`src/rtl/cmp_arb_pkg.sv`:
```
// Shared types and default sizes for the time-shared comparator arbiter.
package cmp_arb_pkg;

  localparam int DEF_NUM_REQ = 4;
  localparam int DEF_WIDTH   = 4;

  typedef enum logic [1:0] {
    ST_IDLE = 2'd0,
    ST_CMP  = 2'd1,
    ST_DONE = 2'd2
  } state_t;

  typedef struct packed {
    logic lt;
    logic eq;
    logic gt;
  } cmp_res_t;

endpackage

```
`src/rtl/cmp_core.sv`:
```
// Purely combinational unsigned magnitude comparator shared by all requesters.
module cmp_core
  import cmp_arb_pkg::*;
#(
  parameter int WIDTH = DEF_WIDTH
) (
  input  logic [WIDTH-1:0] a,
  input  logic [WIDTH-1:0] b,
  output logic             lt,
  output logic             eq,
  output logic             gt
);

  assign lt = (a < b);
  assign eq = (a == b);
  assign gt = (a > b);

endmodule

```
`src/rtl/cmp_arbiter.sv`:
```
// Arbitrates NUM_REQ requesters onto one comparator: latch winner, compare, strobe result.
// Define CMP_ARB_ROUND_ROBIN_EN for round-robin arbitration; default is fixed priority (index 0 highest).
module cmp_arbiter
  import cmp_arb_pkg::*;
#(
  parameter int NUM_REQ = DEF_NUM_REQ,
  parameter int WIDTH   = DEF_WIDTH,
  parameter int IDW     = $clog2(NUM_REQ)
) (
  input  logic                     clk,
  input  logic                     rst_n,
  input  logic [NUM_REQ-1:0]       req,
  input  logic [NUM_REQ*WIDTH-1:0] a_in,
  input  logic [NUM_REQ*WIDTH-1:0] b_in,
  output logic [NUM_REQ-1:0]       ack,
  output logic                     res_valid,
  output logic [IDW-1:0]           res_id,
  output logic                     res_lt,
  output logic                     res_eq,
  output logic                     res_gt,
  output logic                     busy
);

  state_t           state;
  logic [IDW-1:0]   grant_idx;
  logic [IDW-1:0]   gnt_id;
  logic [WIDTH-1:0] a_sel, b_sel;
  logic [WIDTH-1:0] a_lat, b_lat;
  logic             core_lt, core_eq, core_gt;
  cmp_res_t         res_q;

`ifdef CMP_ARB_ROUND_ROBIN_EN
  logic [IDW-1:0] rr_ptr;

  // Scan offsets from high to low so the requester closest to rr_ptr wins.
  // NOTE: every always_comb output gets a default first so no path leaves it unassigned (no latch).
  always_comb begin
    grant_idx = '0;
    for (int i = NUM_REQ - 1; i >= 0; i--) begin
      if (req[rr_ptr + IDW'(i)]) grant_idx = rr_ptr + IDW'(i);
    end
  end

  always_ff @(posedge clk or negedge rst_n) begin
    if (!rst_n) begin
      rr_ptr <= '0;
    end else if (state == ST_IDLE && |req) begin
      rr_ptr <= grant_idx + 1'b1;
    end
  end
`else
  always_comb begin
    grant_idx = '0;
    for (int i = NUM_REQ - 1; i >= 0; i--) begin
      if (req[i]) grant_idx = IDW'(i);
    end
  end
`endif

  always_comb begin
    a_sel = '0;
    b_sel = '0;
    for (int i = 0; i < NUM_REQ; i++) begin
      if (grant_idx == IDW'(i)) begin
        a_sel = a_in[i*WIDTH +: WIDTH];
        b_sel = b_in[i*WIDTH +: WIDTH];
      end
    end
  end

  cmp_core #(.WIDTH(WIDTH)) u_core (
    .a  (a_lat),
    .b  (b_lat),
    .lt (core_lt),
    .eq (core_eq),
    .gt (core_gt)
  );

  // res_id only moves on the CMP edge, so it stays stable alongside the result flags.
  // NOTE: sequential state uses non-blocking assignments so all registers update together.
  always_ff @(posedge clk or negedge rst_n) begin
    if (!rst_n) begin
      state  <= ST_IDLE;
      a_lat  <= '0;
      b_lat  <= '0;
      gnt_id <= '0;
      res_id <= '0;
      res_q  <= '0;
    end else begin
      case (state)
        ST_IDLE: begin
          if (|req) begin
            a_lat  <= a_sel;
            b_lat  <= b_sel;
            gnt_id <= grant_idx;
            state  <= ST_CMP;
          end
        end
        ST_CMP: begin
          res_q  <= '{lt: core_lt, eq: core_eq, gt: core_gt};
          res_id <= gnt_id;
          state  <= ST_DONE;
        end
        ST_DONE: state <= ST_IDLE;
        default: state <= ST_IDLE;
      endcase
    end
  end

  always_comb begin
    ack = '0;
    if (state == ST_DONE) ack[res_id] = 1'b1;
  end

  assign res_valid = (state == ST_DONE);
  assign busy      = (state != ST_IDLE);
  assign res_lt    = res_q.lt;
  assign res_eq    = res_q.eq;
  assign res_gt    = res_q.gt;

endmodule
```
`config.mk`:
```
export PLATFORM = asap7
export DESIGN_NAME = cmp_arbiter
export DESIGN_NICKNAME = d
export VERILOG_FILES = /design/src/rtl/cmp_arb_pkg.sv /design/src/rtl/cmp_core.sv /design/src/rtl/cmp_arbiter.sv
export SDC_FILE = /design/constraint.sdc
export NUM_CORES = 1
export LEC_CHECK = 0
export BUFFER_PORTS_ARGS = -buffer_cell BUFx2_ASAP7_75t_R
export CAP_MARGIN = 20
export CORE_AREA = 1 1 7.4 7
export CORNER = BC
export DETAILED_ROUTE_END_ITERATION = 10
export DIE_AREA = 0 0 8.4 8
export MAX_ROUTING_LAYER = M5
export PLACE_DENSITY = 0.87
export SYNTH_ARGS = -nofsm -noshare
export SYNTH_HDL_FRONTEND = slang
export SYNTH_SLANG_ARGS = --single-unit
```
`constraint.sdc`:
```
# times in ps, capacitances in fF
create_clock -name clk -period 455 [get_ports clk]
set_clock_uncertainty 15 [all_clocks]
set_input_delay 45.5 -clock clk [delete_from_list [all_inputs] [get_ports clk]]
set_output_delay 45.5 -clock clk [all_outputs]
set_load 2 [all_outputs]
```
Word-level counts from Yosys, hierarchy flattened
Index checks and enable logic that the tools add are counted.

word-level totals
  word-level logic and storage cells = 42
  output and inout bits = 11
  input port bits = 38
  register bits after elaboration = 17

cells by class
  mux-type cells = 17
  order comparisons = 4
  eq/ne operators = 7
  reductions and logical operators = 6

operators with widths
  operator            count
  $mux 4              9
  $mux 2              5
  $eq 2x2->1 const B  3
  $eq 2x1->1 const B  2
  $eq 4x4->1          1
  $gt 4x4->1          1
  $logic_not 2->1     2
  $lt 4x4->1          1
  $pmux 2 s2          1
  $reduce_or 4->1     1
  $lt 2x3->1 const B  1
  $demux 1 s2         1
  $ge 2x1->1 const B  1
  $ne 2x2->1 const B  1
  $reduce_and 2->1    1
  $reduce_bool 2->1   1
  $logic_and 1x1->1   1
  $mux 1              1

Longest topological paths before layout
Gate-level depths: netlist of run 1.

  word-level depth = 9
  mapped depth = 5
  depth with buffers taken out = 5

Cells and area by module
Synthesis of run 1 repeated with hierarchy kept, for this count alone.

second synthesis, totals
  cells, all modules = 157
  area, all modules = 18.837 um2

by module, submodules not included
  module       sequential area each (um2)  cells an instance  instances  area each (um2)
  cmp_arbiter  6.444                       139                1          16.913
  cmp_core     0.000                       18                 1          1.925

Worst setup path before layout of run 1
Ideal clock, no wire load.

  path kind = reg-to-reg
  start = register b_lat[2]
  end = register res_q, in the netlist res_gt
  stages on the path, launching flop included = 5
  setup slack = 288.2 ps
  data required time = 424.7 ps
  setup time = 15.3 ps
  path buffers = 0
  clock period less this slack = 166.8 ps
  data arrival time = 136.4 ps
  path through = DFFASRHQNx1 > XNOR2x2 > OA211x2 > AO21x1 > OAI22x1

on the way
  cells in the longest elaborated chain, start to end = 1

ends and longest elaborated chain
  element                 line                source
  start, declared         cmp_arbiter.sv:28   logic [WIDTH-1:0] a_lat, b_lat;
  start signal, assigned  cmp_arbiter.sv:94   b_lat <= b_sel;
  $gt 4x4->1              cmp_core.sv:16      assign gt = (a > b);
  end signal, assigned    cmp_arbiter.sv:100  res_q <= '{lt: core_lt, eq: core_eq, gt: core_gt};
  end, declared           cmp_arbiter.sv:30   cmp_res_t res_q;

No other way between the ends.
A chain may end at the register's enable or synchronous reset.

Final worst setup path of run 1
  start = register state[1]
  end = output port busy

on the way
  cells in the longest elaborated chain, start to end = 1

ends and longest elaborated chain
  element                 line                source
  start, declared         cmp_arbiter.sv:24   state_t state;
  start signal, assigned  cmp_arbiter.sv:83   state <= ST_IDLE;
  start signal, assigned  cmp_arbiter.sv:96   state <= ST_CMP;
  start signal, assigned  cmp_arbiter.sv:102  state <= ST_DONE;
  $reduce_bool 2->1       cmp_arbiter.sv:116  assign busy = (state != ST_IDLE);
  end, declared           cmp_arbiter.sv:21   output logic busy

No other way between the ends.

==> results of run 1 <==
metal layers:
layer  global-route usage, %  up-vias  routed length [um]  share of wire [%]
M7                         -        -                   0                  0
M6                         -        0                   0                  0
M5                      2.38        0                   8                2.4
M4                      2.95        6                  41                 12
M3                      12.9       87                 157                 47
M2                      14.2      678                 127                 38
M1                         -      550                   -                  -
cells in the mapped netlist:
cell type,count
TIEHIx1,1
AND3x1,4
AOI22x1,1
AO222x2,8
INVx2,1
BUFx12f,1
OAI21x1,1
NAND2x1,7
NAND2x2,1
XNOR2x2,2
INVx6,1
OA21x2,12
AO21x1,17
AO31x2,1
AND2x2,17
XOR2x2,1
AOI21x1,1
AND2x4,1
OA211x2,1
AO32x1,1
OR4x2,1
DFFASRHQNx1,17
OAI22x1,1
INVx1,17
OR3x1,1
NOR2x1,2
OR4x1,1
OA22x2,1
BUFx6f,2
AO211x2,1
final cells by class:
| type | count | area, um^2 |
|---|---|---|
| tie | 17 | 0.744 |
| tap | 42 | 1.22 |
| clock buffer | 4 | 0.452 |
| multi-input combinational | 84 | 9.19 |
| inverter | 19 | 0.919 |
| fill | 191 | 13.6 |
| sequential | 17 | 6.44 |
| timing repair buffer | 49 | 3.57 |
registers in the layout, summed over array words and instances (netlist names):
name / count
a_lat: 4
b_lat: 4
gnt_id: 2
res_eq: 1
res_gt: 1
res_id: 2
res_lt: 1
state: 2
power groups by stage:
stage,logic [uW],registers (uW),clock network (uW)
6_report,202,127,41.6
5_1_grt,211,130,43.4
3_3_place_gp,199,129,0
3_5_place_dp,203,130,0
4_1_cts,203,128,41.9
2_1_floorplan,174,127,0
through the flow:
| step | worst slack (ps) | instance area, um^2 | total power (uW) | hold WS (ps) | utilization (%) |
|---|---|---|---|---|---|
| 6_report | 241 | 22.5 | 370 | 12.2 | 62.4 |
| 5_1_grt | 233 | 22.5 | 385 | 11.4 | 62.4 |
| 4_1_cts | 240 | 22.5 | 372 | 0.455 | 62.2 |
| 3_5_place_dp | 259 | 22.0 | 332 | 23.9 | 60.9 |
| 3_3_place_gp | 261 | 22.0 | 328 | 23.5 | 60.9 |
| 2_1_floorplan | 288 | 17.8 | 301 | 13.6 | - |
timing repair:
action / in CTS / in global routing
hold buffers: 0 / 1
endpoints found under the hold margin: 0 / 2
setup buffers: 0 / 0
cells by family (layout without fill, tap and decap cells):
kind of cell / after synthesis / after routing
other: 1 / 17
AOI/OAI and AO/OA: 46 / 46
and+or+nand+nor: 35 / 35
DFF: 17 / 17
xor gates and xnor gates: 3 / 3
buffers and inverters: 22 / 72
worst max-delay path by stage:
stage | slack (ps) | from | cells after the start | endpoint
after floorplan | 288 | b_lat[2] | 4 | res_gt
after global placement | 261 | req[1] | 4 | b_lat[2]
after detailed placement | 259 | req[1] | 4 | b_lat[0]
after CTS | 240 | state[1] | 3 | busy
after global routing | 233 | state[1] | 3 | busy
final | 241 | state[1] | 3 | busy
==> metrics, run 1 <==
Slew Limit Fails 0; vias in the first global route 1370; CTS tree built; global-route wire length before repair 580 um; Final ANT Viol Nets 0; crit share post-route 47.0%; RePlAce Congestion 0.568; largest net degree at the start of global routing 18; setup_tns 0 ps; post-CTS resize count 0; DRT Pass-1 Iters 4; commonest non-fill, non-tap cell in the layout BUFx2; Yosys warning count 1; Critical Path Fanout Max 8; largest family of logic cells by synthesized area compound AO/OA/AOI/OAI gates; area share of the largest cell type after synthesis 37.6%; Yosys reg bits 17; RR Endpoint res_gt; largest cells by area after synthesis DFFASRHQNx1 (38%), AND2x2 (8.7%), AO21x1 (8.7%); Critical Path Sink Type primary output; post-synthesis adder-cell area fraction 0%; Relative slew margins 83.2%; status finished, final reports clean; top cell type by total area after synthesis DFFASRHQNx1; core area 36.1 um^2; NetSw 136 uW; critical path, cell by cell AND2x2 -> INVx1 -> BUFx2; Switching Fraction 36.7%; DR vias/cell 5.69; # port buffers 48; Hold WC Path Type in -> async; Power Density 16400 nW/um^2; CTS Sinks 17; worst setup path class reg -> out; Slew @ Worst Pin 53.8 ps; Critical Path Source Type flip-flop; Clock Path Buffers 2; Ant. Diodes 0; drt total wl 333 um; die height 8 um; detailed placement HPWL 293 um; R2R Path Start b_lat[2]; full die area 67.2 um^2; CTS buffer count 3; IO Count 49; Crit path buffers/inverters 2; Clk network pwr share 11.2%; gr ovfl total 0; simple-gate portion of the synthesized area 18.8%; Worst path max stage delay 59 ps; R2R setup slack 283 ps; CP max-delay cell DFFASRHQNx1; WP data required 395 ps; width of the chip 8.40 um; maximum VDD drop 3.87 mV; Netlist cell types 30; final setup violating endpoints 0; Gate Count Post-Synth 124; Int Pwr 234 uW; XOR/XNOR Fraction of Synth Area 2.81%; initial core utilization 47.5%; DP Cell Count 227; sequential share of power 34.3%; row count 21; vias 1321; Syn Std Cell Area 17.1 um^2; GRT Util Overall 8.62%; Arrival @ worst endpoint 154 ps; Logic pwr share 54.4%; clk root buf BUFx2; non-filler cells, final 232; DR iter-0 viols 17; FMAX 4670 MHz; layout cell share with drive strength beyond 1 53.7%; Remaining DRCs 0; Seq/Total Area, Yosys 37.6%; Syn Area/Cell 0.138 um^2; WL/cell 1.44 um; Crit path max-delay family flip-flops; CTS H-tree depth 1; compound-cell area share of the yosys netlist 32.0%; Max Cap Viol 0; leak pwr 0.0112 uW; RSZ-0062 raised after global routing no; Tmin final 214 ps; Worst-path clk slew 22 ps; Layout Nets 229; area grow syn2layout 31.5%; R2R cell count 4; Hold Fails Final Rpt 0; clock latency on the worst-skew pair 33 ps
(Power assumes the default switching activity.)
==> inputs of run 2 (changes only) <==
--- a/config.mk
+++ b/config.mk
@@ -7,12 +7,12 @@
 export LEC_CHECK = 0
 export BUFFER_PORTS_ARGS = -buffer_cell BUFx2_ASAP7_75t_R
 export CAP_MARGIN = 20
-export CORE_AREA = 1 1 7.4 7
+export CORE_AREA = 1 1 7.7 7.2
 export CORNER = BC
 export DETAILED_ROUTE_END_ITERATION = 10
-export DIE_AREA = 0 0 8.4 8
+export DIE_AREA = 0 0 8.7 8.2
 export MAX_ROUTING_LAYER = M5
-export PLACE_DENSITY = 0.87
+export PLACE_DENSITY = 0.84
 export SYNTH_ARGS = -nofsm -noshare
 export SYNTH_HDL_FRONTEND = slang
 export SYNTH_SLANG_ARGS = --single-unit
==> constraint.sdc (replaced) <==
# times in ps, capacitances in fF
create_clock -name clk -period 185 [get_ports clk]
set_clock_uncertainty 15 [all_clocks]
set_input_delay 18.5 -clock clk [delete_from_list [all_inputs] [get_ports clk]]
set_output_delay 18.5 -clock clk [all_outputs]
set_load 2 [all_outputs]
==> run 2 against run 1 <==
Critical path depth unchanged. Sequential cell count did not move. Utilization decreased by 3.5 points. Non-clock buffer count rose by 10. Combinational power grew to 2.6 times the previous value. Via count grew 1.7%. Setup slack lost 230 ps. Worst hold slack worse by 11 ps. Largest cell class unchanged. Cell area is 3.1% higher.
==> metrics, run 2 (synthesized netlist as in run 1, its figures left out) <==
status finished, final reports clean; Layout Nets 239; vias in the first global route 1369; detailed placement HPWL 292 um; Clock Path Buffers 2; drt total wl 344 um; DRT Pass-1 Iters 4; Relative slew margins 83.1%; width of the chip 8.70 um; Critical Path Source Type flip-flop; filler instances 220; commonest non-fill, non-tap cell in the layout BUFx2; Ant. Diodes 0; layout cell share with drive strength beyond 1 56.5%; critical path, cell by cell AND2x2 -> INVx1 -> BUFx2; FMAX 5590 MHz; RR Endpoint res_gt; number of cells on the critical path 3; full die area 71.3 um^2; clk root buf BUFx2; WL/cell 1.41 um; initial core utilization 43.5%; Crit path buffers/inverters 2; area grow syn2layout 35.5%; Hold Fails Final Rpt 0; most frequent cells in the layout BUFx2 (59), AND2x2 (17), AO21x1 (17), DFFASRHQNx1 (17), TIEHIx1 (17); Critical Path Sink Type primary output; RePlAce Congestion 0.585; leak pwr 0.0116 uW; CP max-delay cell DFFASRHQNx1; R2R Path Start b_lat[3]; vias 1344; GRT Util Overall 8.32%; Worst-path clk slew 21 ps; Remaining DRCs 0; crit share post-route 96.7%; non-filler cells, final 244; Tmin final 179 ps; CTS buffer count 3; Final ANT Viol Nets 0; Slew Limit Fails 0; DR vias/cell 5.51; clock latency on the worst-skew pair 33 ps; DP Cell Count 232; WP data required 152 ps; largest net degree at the start of global routing 18; Hold WC Path Type in -> reg; Worst path max stage delay 53 ps; IO Count 49; # port buffers 48; Critical path origin state[1]; Slew @ Worst Pin 54.0 ps; Crit path max-delay family flip-flops; R2R setup slack 18 ps; CTS tree built; Arrival @ worst endpoint 145 ps; Power Density 38700 nW/um^2; Max Cap Viol 0; setup_tns 0 ps; die height 8.20 um; gr ovfl total 0; DR iter-0 viols 45; global-route wire length before repair 588 um; Critical Path Fanout Max 8; row count 22; maximum VDD drop 8.88 mV; core area 39.5 um^2; RSZ-0062 raised after global routing no; R2R cell count 4; biggest registers after layout a_lat x4, b_lat x4; CTS H-tree depth 1; final setup violating endpoints 0; worst setup path class reg -> out; CTS Sinks 17; CP Capture Point busy
-- run 2: cell count changes in the layout (fill, tap and decap cells not counted) --
cell and change:
BUFx2 +7, BUFx3 +4, BUFx12 -1, INVx2 +1, INVx1 -1
-- run 2: what timing repair did --
action                                  in CTS  in global routing
pin swaps                                    0                  0
resized for setup                            0                  1
hold buffers                                 6                  1
endpoints found under the setup margin       1                  3
hold endpoints to repair                    19                  1
setup buffers                                1                  0
-- run 2: worst reg2reg max path, stage by stage, from the launching register on --
cell,delay (ps)
DFFASRHQNx1,53
XNOR2x2,29
OA211x2,27
AO21x1,20
OAI22x1,12
-- run 2: routing by layer --
metal | global-route usage, % | wire [um] | vias to the layer above
M3 | 11.5 | 148 | 76
M4 | 4.21 | 46 | 10
M1 | - | - | 570
M5 | 1.64 | 5 | 0
M7 | - | 0 | -
M6 | - | 0 | 0
M2 | 14.1 | 143 | 688
-- run 2: worst min-delay path by stage --
stage | startpoint | to | slack, ps | depth (start not counted)
2_1_floorplan | rst_n | a_lat[0] | -13 | 0
3_3_place_gp | rst_n | res_lt | 10 | 1
3_5_place_dp | rst_n | res_lt | 11 | 1
4_1_cts | a_in[14] | a_lat[2] | 0.04 | 3
5_1_grt | b_in[14] | b_lat[2] | 0.08 | 3
6_report | req[1] | gnt_id[0] | 1 | 4
-- run 2: power by group --
part / leakage (uW) / internal (uW) / switching, uW
registers: 0.00202 / 250 / 58.5
clock network: 0.000174 / 28.9 / 42.6
logic: 0.00938 / 281 / 239
-- run 2: layout make-up --
cell class / instances / area [um^2] / area share [%]
inverters: 19 / 0.933 / 4.02
repair buffers: 59 / 4.36 / 18.8
clock buffers: 4 / 0.292 / 1.25
tie cells: 17 / 0.744 / 3.20
well taps: 44 / 1.28 / 5.52
multi-input cells: 84 / 9.19 / 39.5
flip-flops and latches: 17 / 6.44 / 27.7
-- run 2: metrics by stage --
stage               util [%]  total power (uW)  hold slack, ps  setup slack, ps  cell area, um^2
finish                  58.9               900            1.05             6.03             23.2
floorplan                  -               739           -13.4             18.2             17.8
CTS                     58.7               904          0.0402             2.25             23.2
global route            58.9               934          0.0772            0.699             23.2
global placement        56.6               818            9.93             21.2             22.3
detailed placement      56.6               827            10.8             19.6             22.3
==> inputs of run 3 (changes only) <==
--- a/config.mk
+++ b/config.mk
@@ -5,14 +5,15 @@
 export SDC_FILE = /design/constraint.sdc
 export NUM_CORES = 1
 export LEC_CHECK = 0
+export ABC_AREA = 1
 export BUFFER_PORTS_ARGS = -buffer_cell BUFx2_ASAP7_75t_R
 export CAP_MARGIN = 20
-export CORE_AREA = 1 1 7.7 7.2
+export CORE_AREA = 1 1 6.1 10
 export CORNER = BC
 export DETAILED_ROUTE_END_ITERATION = 10
-export DIE_AREA = 0 0 8.7 8.2
+export DIE_AREA = 0 0 7.1 11
 export MAX_ROUTING_LAYER = M5
-export PLACE_DENSITY = 0.84
+export PLACE_DENSITY = 0.85
 export SYNTH_ARGS = -nofsm -noshare
 export SYNTH_HDL_FRONTEND = slang
 export SYNTH_SLANG_ARGS = --single-unit
==> run 3 against run 2 <==
Setup slack got worse by 3.5 ps. Critical path depth increased by 4. Wire length is 14% higher. Synthesized area grew 16%. Utilization up 6.7 points. Non-clock buffer count rose by 30. Combinational power grew 22%. Synthesized cell count grew 27%. Power up 14%. Critical path type is now reg -> reg.
==> metrics, run 3 <==
top post-synthesis cells by count NAND2x1 (29), INVx1 (25), NOR2x1 (19); detailed placement HPWL 312 um; clk root buf BUFx2; WP data required 191 ps; final setup violating endpoints 0; crit share post-route 98.6%; Final ANT Viol Nets 0; Post-synth ARST share 100%; critical path, cell by cell BUFx3 -> NAND2x1 -> AOI21x1 -> BUFx6f -> NAND2x1 -> NOR3x1 -> AOI21x1; Syn Std Cell Area 19.9 um^2; FMAX 5480 MHz; WL/cell 1.19 um; Worst path max stage delay 46 ps; width of the chip 7.10 um; largest net degree at the start of global routing 20; worst setup path class reg -> reg; RSZ-0062 raised after global routing yes; CTS buffer count 3; CTS Sinks 17; Relative slew margins 78.8%; Yosys warning count 1; DRT Pass-1 Iters 2; die height 11 um; biggest registers after layout a_lat x4, b_lat x4; # port buffers 48; Clock Path Buffers 2; top cell type by total area after synthesis DFFASRHQNx1; Critical Path Source Type flip-flop; Hold Fails Final Rpt 0; initial core utilization 44.4%; area grow syn2layout 47.5%; gr ovfl total 0; CTS H-tree depth 1; DR iter-0 viols 28; Critical path origin state[1]; leak pwr 0.0145 uW; Critical Path Fanout Max 17; CP max-delay cell DFFASRHQNx1; Power Density 35100 nW/um^2; total power 1030 uW; Gate Count Post-Synth 158; filler instances 226; Yosys reg bits 17; Seq/Total Area, Yosys 32.4%; most frequent cells in the layout BUFx2 (85), NAND2x1 (29), INVx1 (24), NOR2x1 (18); area share of the largest cell type after synthesis 32.4%; IO Count 49; status finished, final reports clean; RePlAce Congestion 0.533; commonest non-fill, non-tap cell in the layout BUFx2; Slew Limit Fails 0; DR vias/cell 4.92; top-count cell post-synth NAND2x1; Critical Path Sink Type flip-flop; Placed Instance Area 25.9 um^2; row count 33; Max Cap Viol 0; Layout Nets 303; global-route wire length before repair 702 um; Slew @ Worst Pin 67.9 ps; Remaining DRCs 0; R2R Path Start state[1]; Worst-path clk slew 23 ps; Netlist cell types 21; prevailing post-synth register cell DFFASRHQNx1; GRT Util Overall 8.79%; Tmin final 182 ps; Hold WC Path Type in -> reg; Ant. Diodes 0; clock latency on the worst-skew pair 34 ps; Final Cell Area 29.3 um^2; Arrival @ worst endpoint 188 ps; Syn Area/Cell 0.126 um^2; CTS tree built; drt total wl 393 um; largest cells by area after synthesis DFFASRHQNx1 (32%), NOR3x1 (13%), NAND2x1 (13%); Worst Hold Launch req[1]; vias 1623; core area 44.7 um^2; vias in the first global route 1778; layout cell share with drive strength beyond 1 40.9%; maximum VDD drop 15.0 mV; full die area 78.1 um^2
==> run 3: cell families (layout without fill, tap and decap cells) <==
logic type                Yosys count  after routing  synth area share [%]
and+or+nand+nor                    83             83                  43.9
buffers and inverters              32            122                  9.02
AOI/OAI and AO/OA                  22             22                  12.0
DFF                                17             17                  32.4
xor gates and xnor gates            3              3                  2.42
other                               1             17                 0.220
==> run 3: worst max-delay path, delay by kind of cell (launching register included) <==
family	cells	cell delay, ps
simple gates	3	37
buf+inv	2	41
flops	1	46
compound gates	2	26
==> run 3: layout make-up <==
cell class,instances,area (um^2),share of cell area [%]
multi-input cells,108,11.7,39.8
repair buffers,89,6.71,22.9
flip-flops and latches,17,6.44,22.0
well taps,66,1.92,6.56
inverters,29,1.40,4.77
tie cells,17,0.744,2.53
clock buffers,4,0.452,1.54
==> run 3: path summary, 6_finish.rpt <==
check                      slack, ps         to  cells after the start
setup / recovery                   3   b_lat[1]                      7
setup reg to reg                   3   b_lat[1]                      7
max in group asynchronous        134  res_id[1]                      4
min in group asynchronous          7   a_lat[0]                      4
hold / removal                   0.4  gnt_id[0]                      4
hold reg to reg                   33     res_lt                      3
==> run 3: metal layers <==
metal | up-vias | GRT usage (%) | part of all wire (%) | routed length (um)
M7 | - | - | 0 | 0
M6 | 0 | - | 0 | 0
M5 | 0 | 2.72 | 4.3 | 17
M4 | 24 | 2.74 | 8.9 | 35
M3 | 78 | 16.1 | 59 | 232
M2 | 835 | 10.8 | 27 | 107
M1 | 686 | - | - | -
==> run 3: power breakdown <==
part / switching (uW) / internal (uW) / leakage (uW)
clock: 46.2 / 58.4 / 0.000359
combinational: 351 / 282 / 0.0121
sequential: 54.1 / 237 / 0.00199
total: 451 / 578 / 0.0145
==> run 3: per-stage QoR <==
step | setup slack (ps) | setup TNS (ps) | cells | hold WS (ps) | utilization, %
finish | 2.51 | 0 | 330 | 0.359 | 65.6
global route | -3.14 | -13.8 | 330 | 1.18 | 65.6
CTS | 0.0180 | 0 | 327 | 0.432 | 64.7
detailed placement | 14.6 | 0 | 288 | 9.79 | 57.9
global placement | 18.1 | 0 | 288 | 9.78 | 57.9
floorplan | 16.0 | 0 | 174 | -13.4 | -
==> run 3: timing repair <==
item,CTS,global route
endpoints found under the hold margin,26,0
pin swaps,1,1
resized for setup,0,2
endpoints found under the setup margin,4,10
hold buffers,34,0
setup buffers,1,3
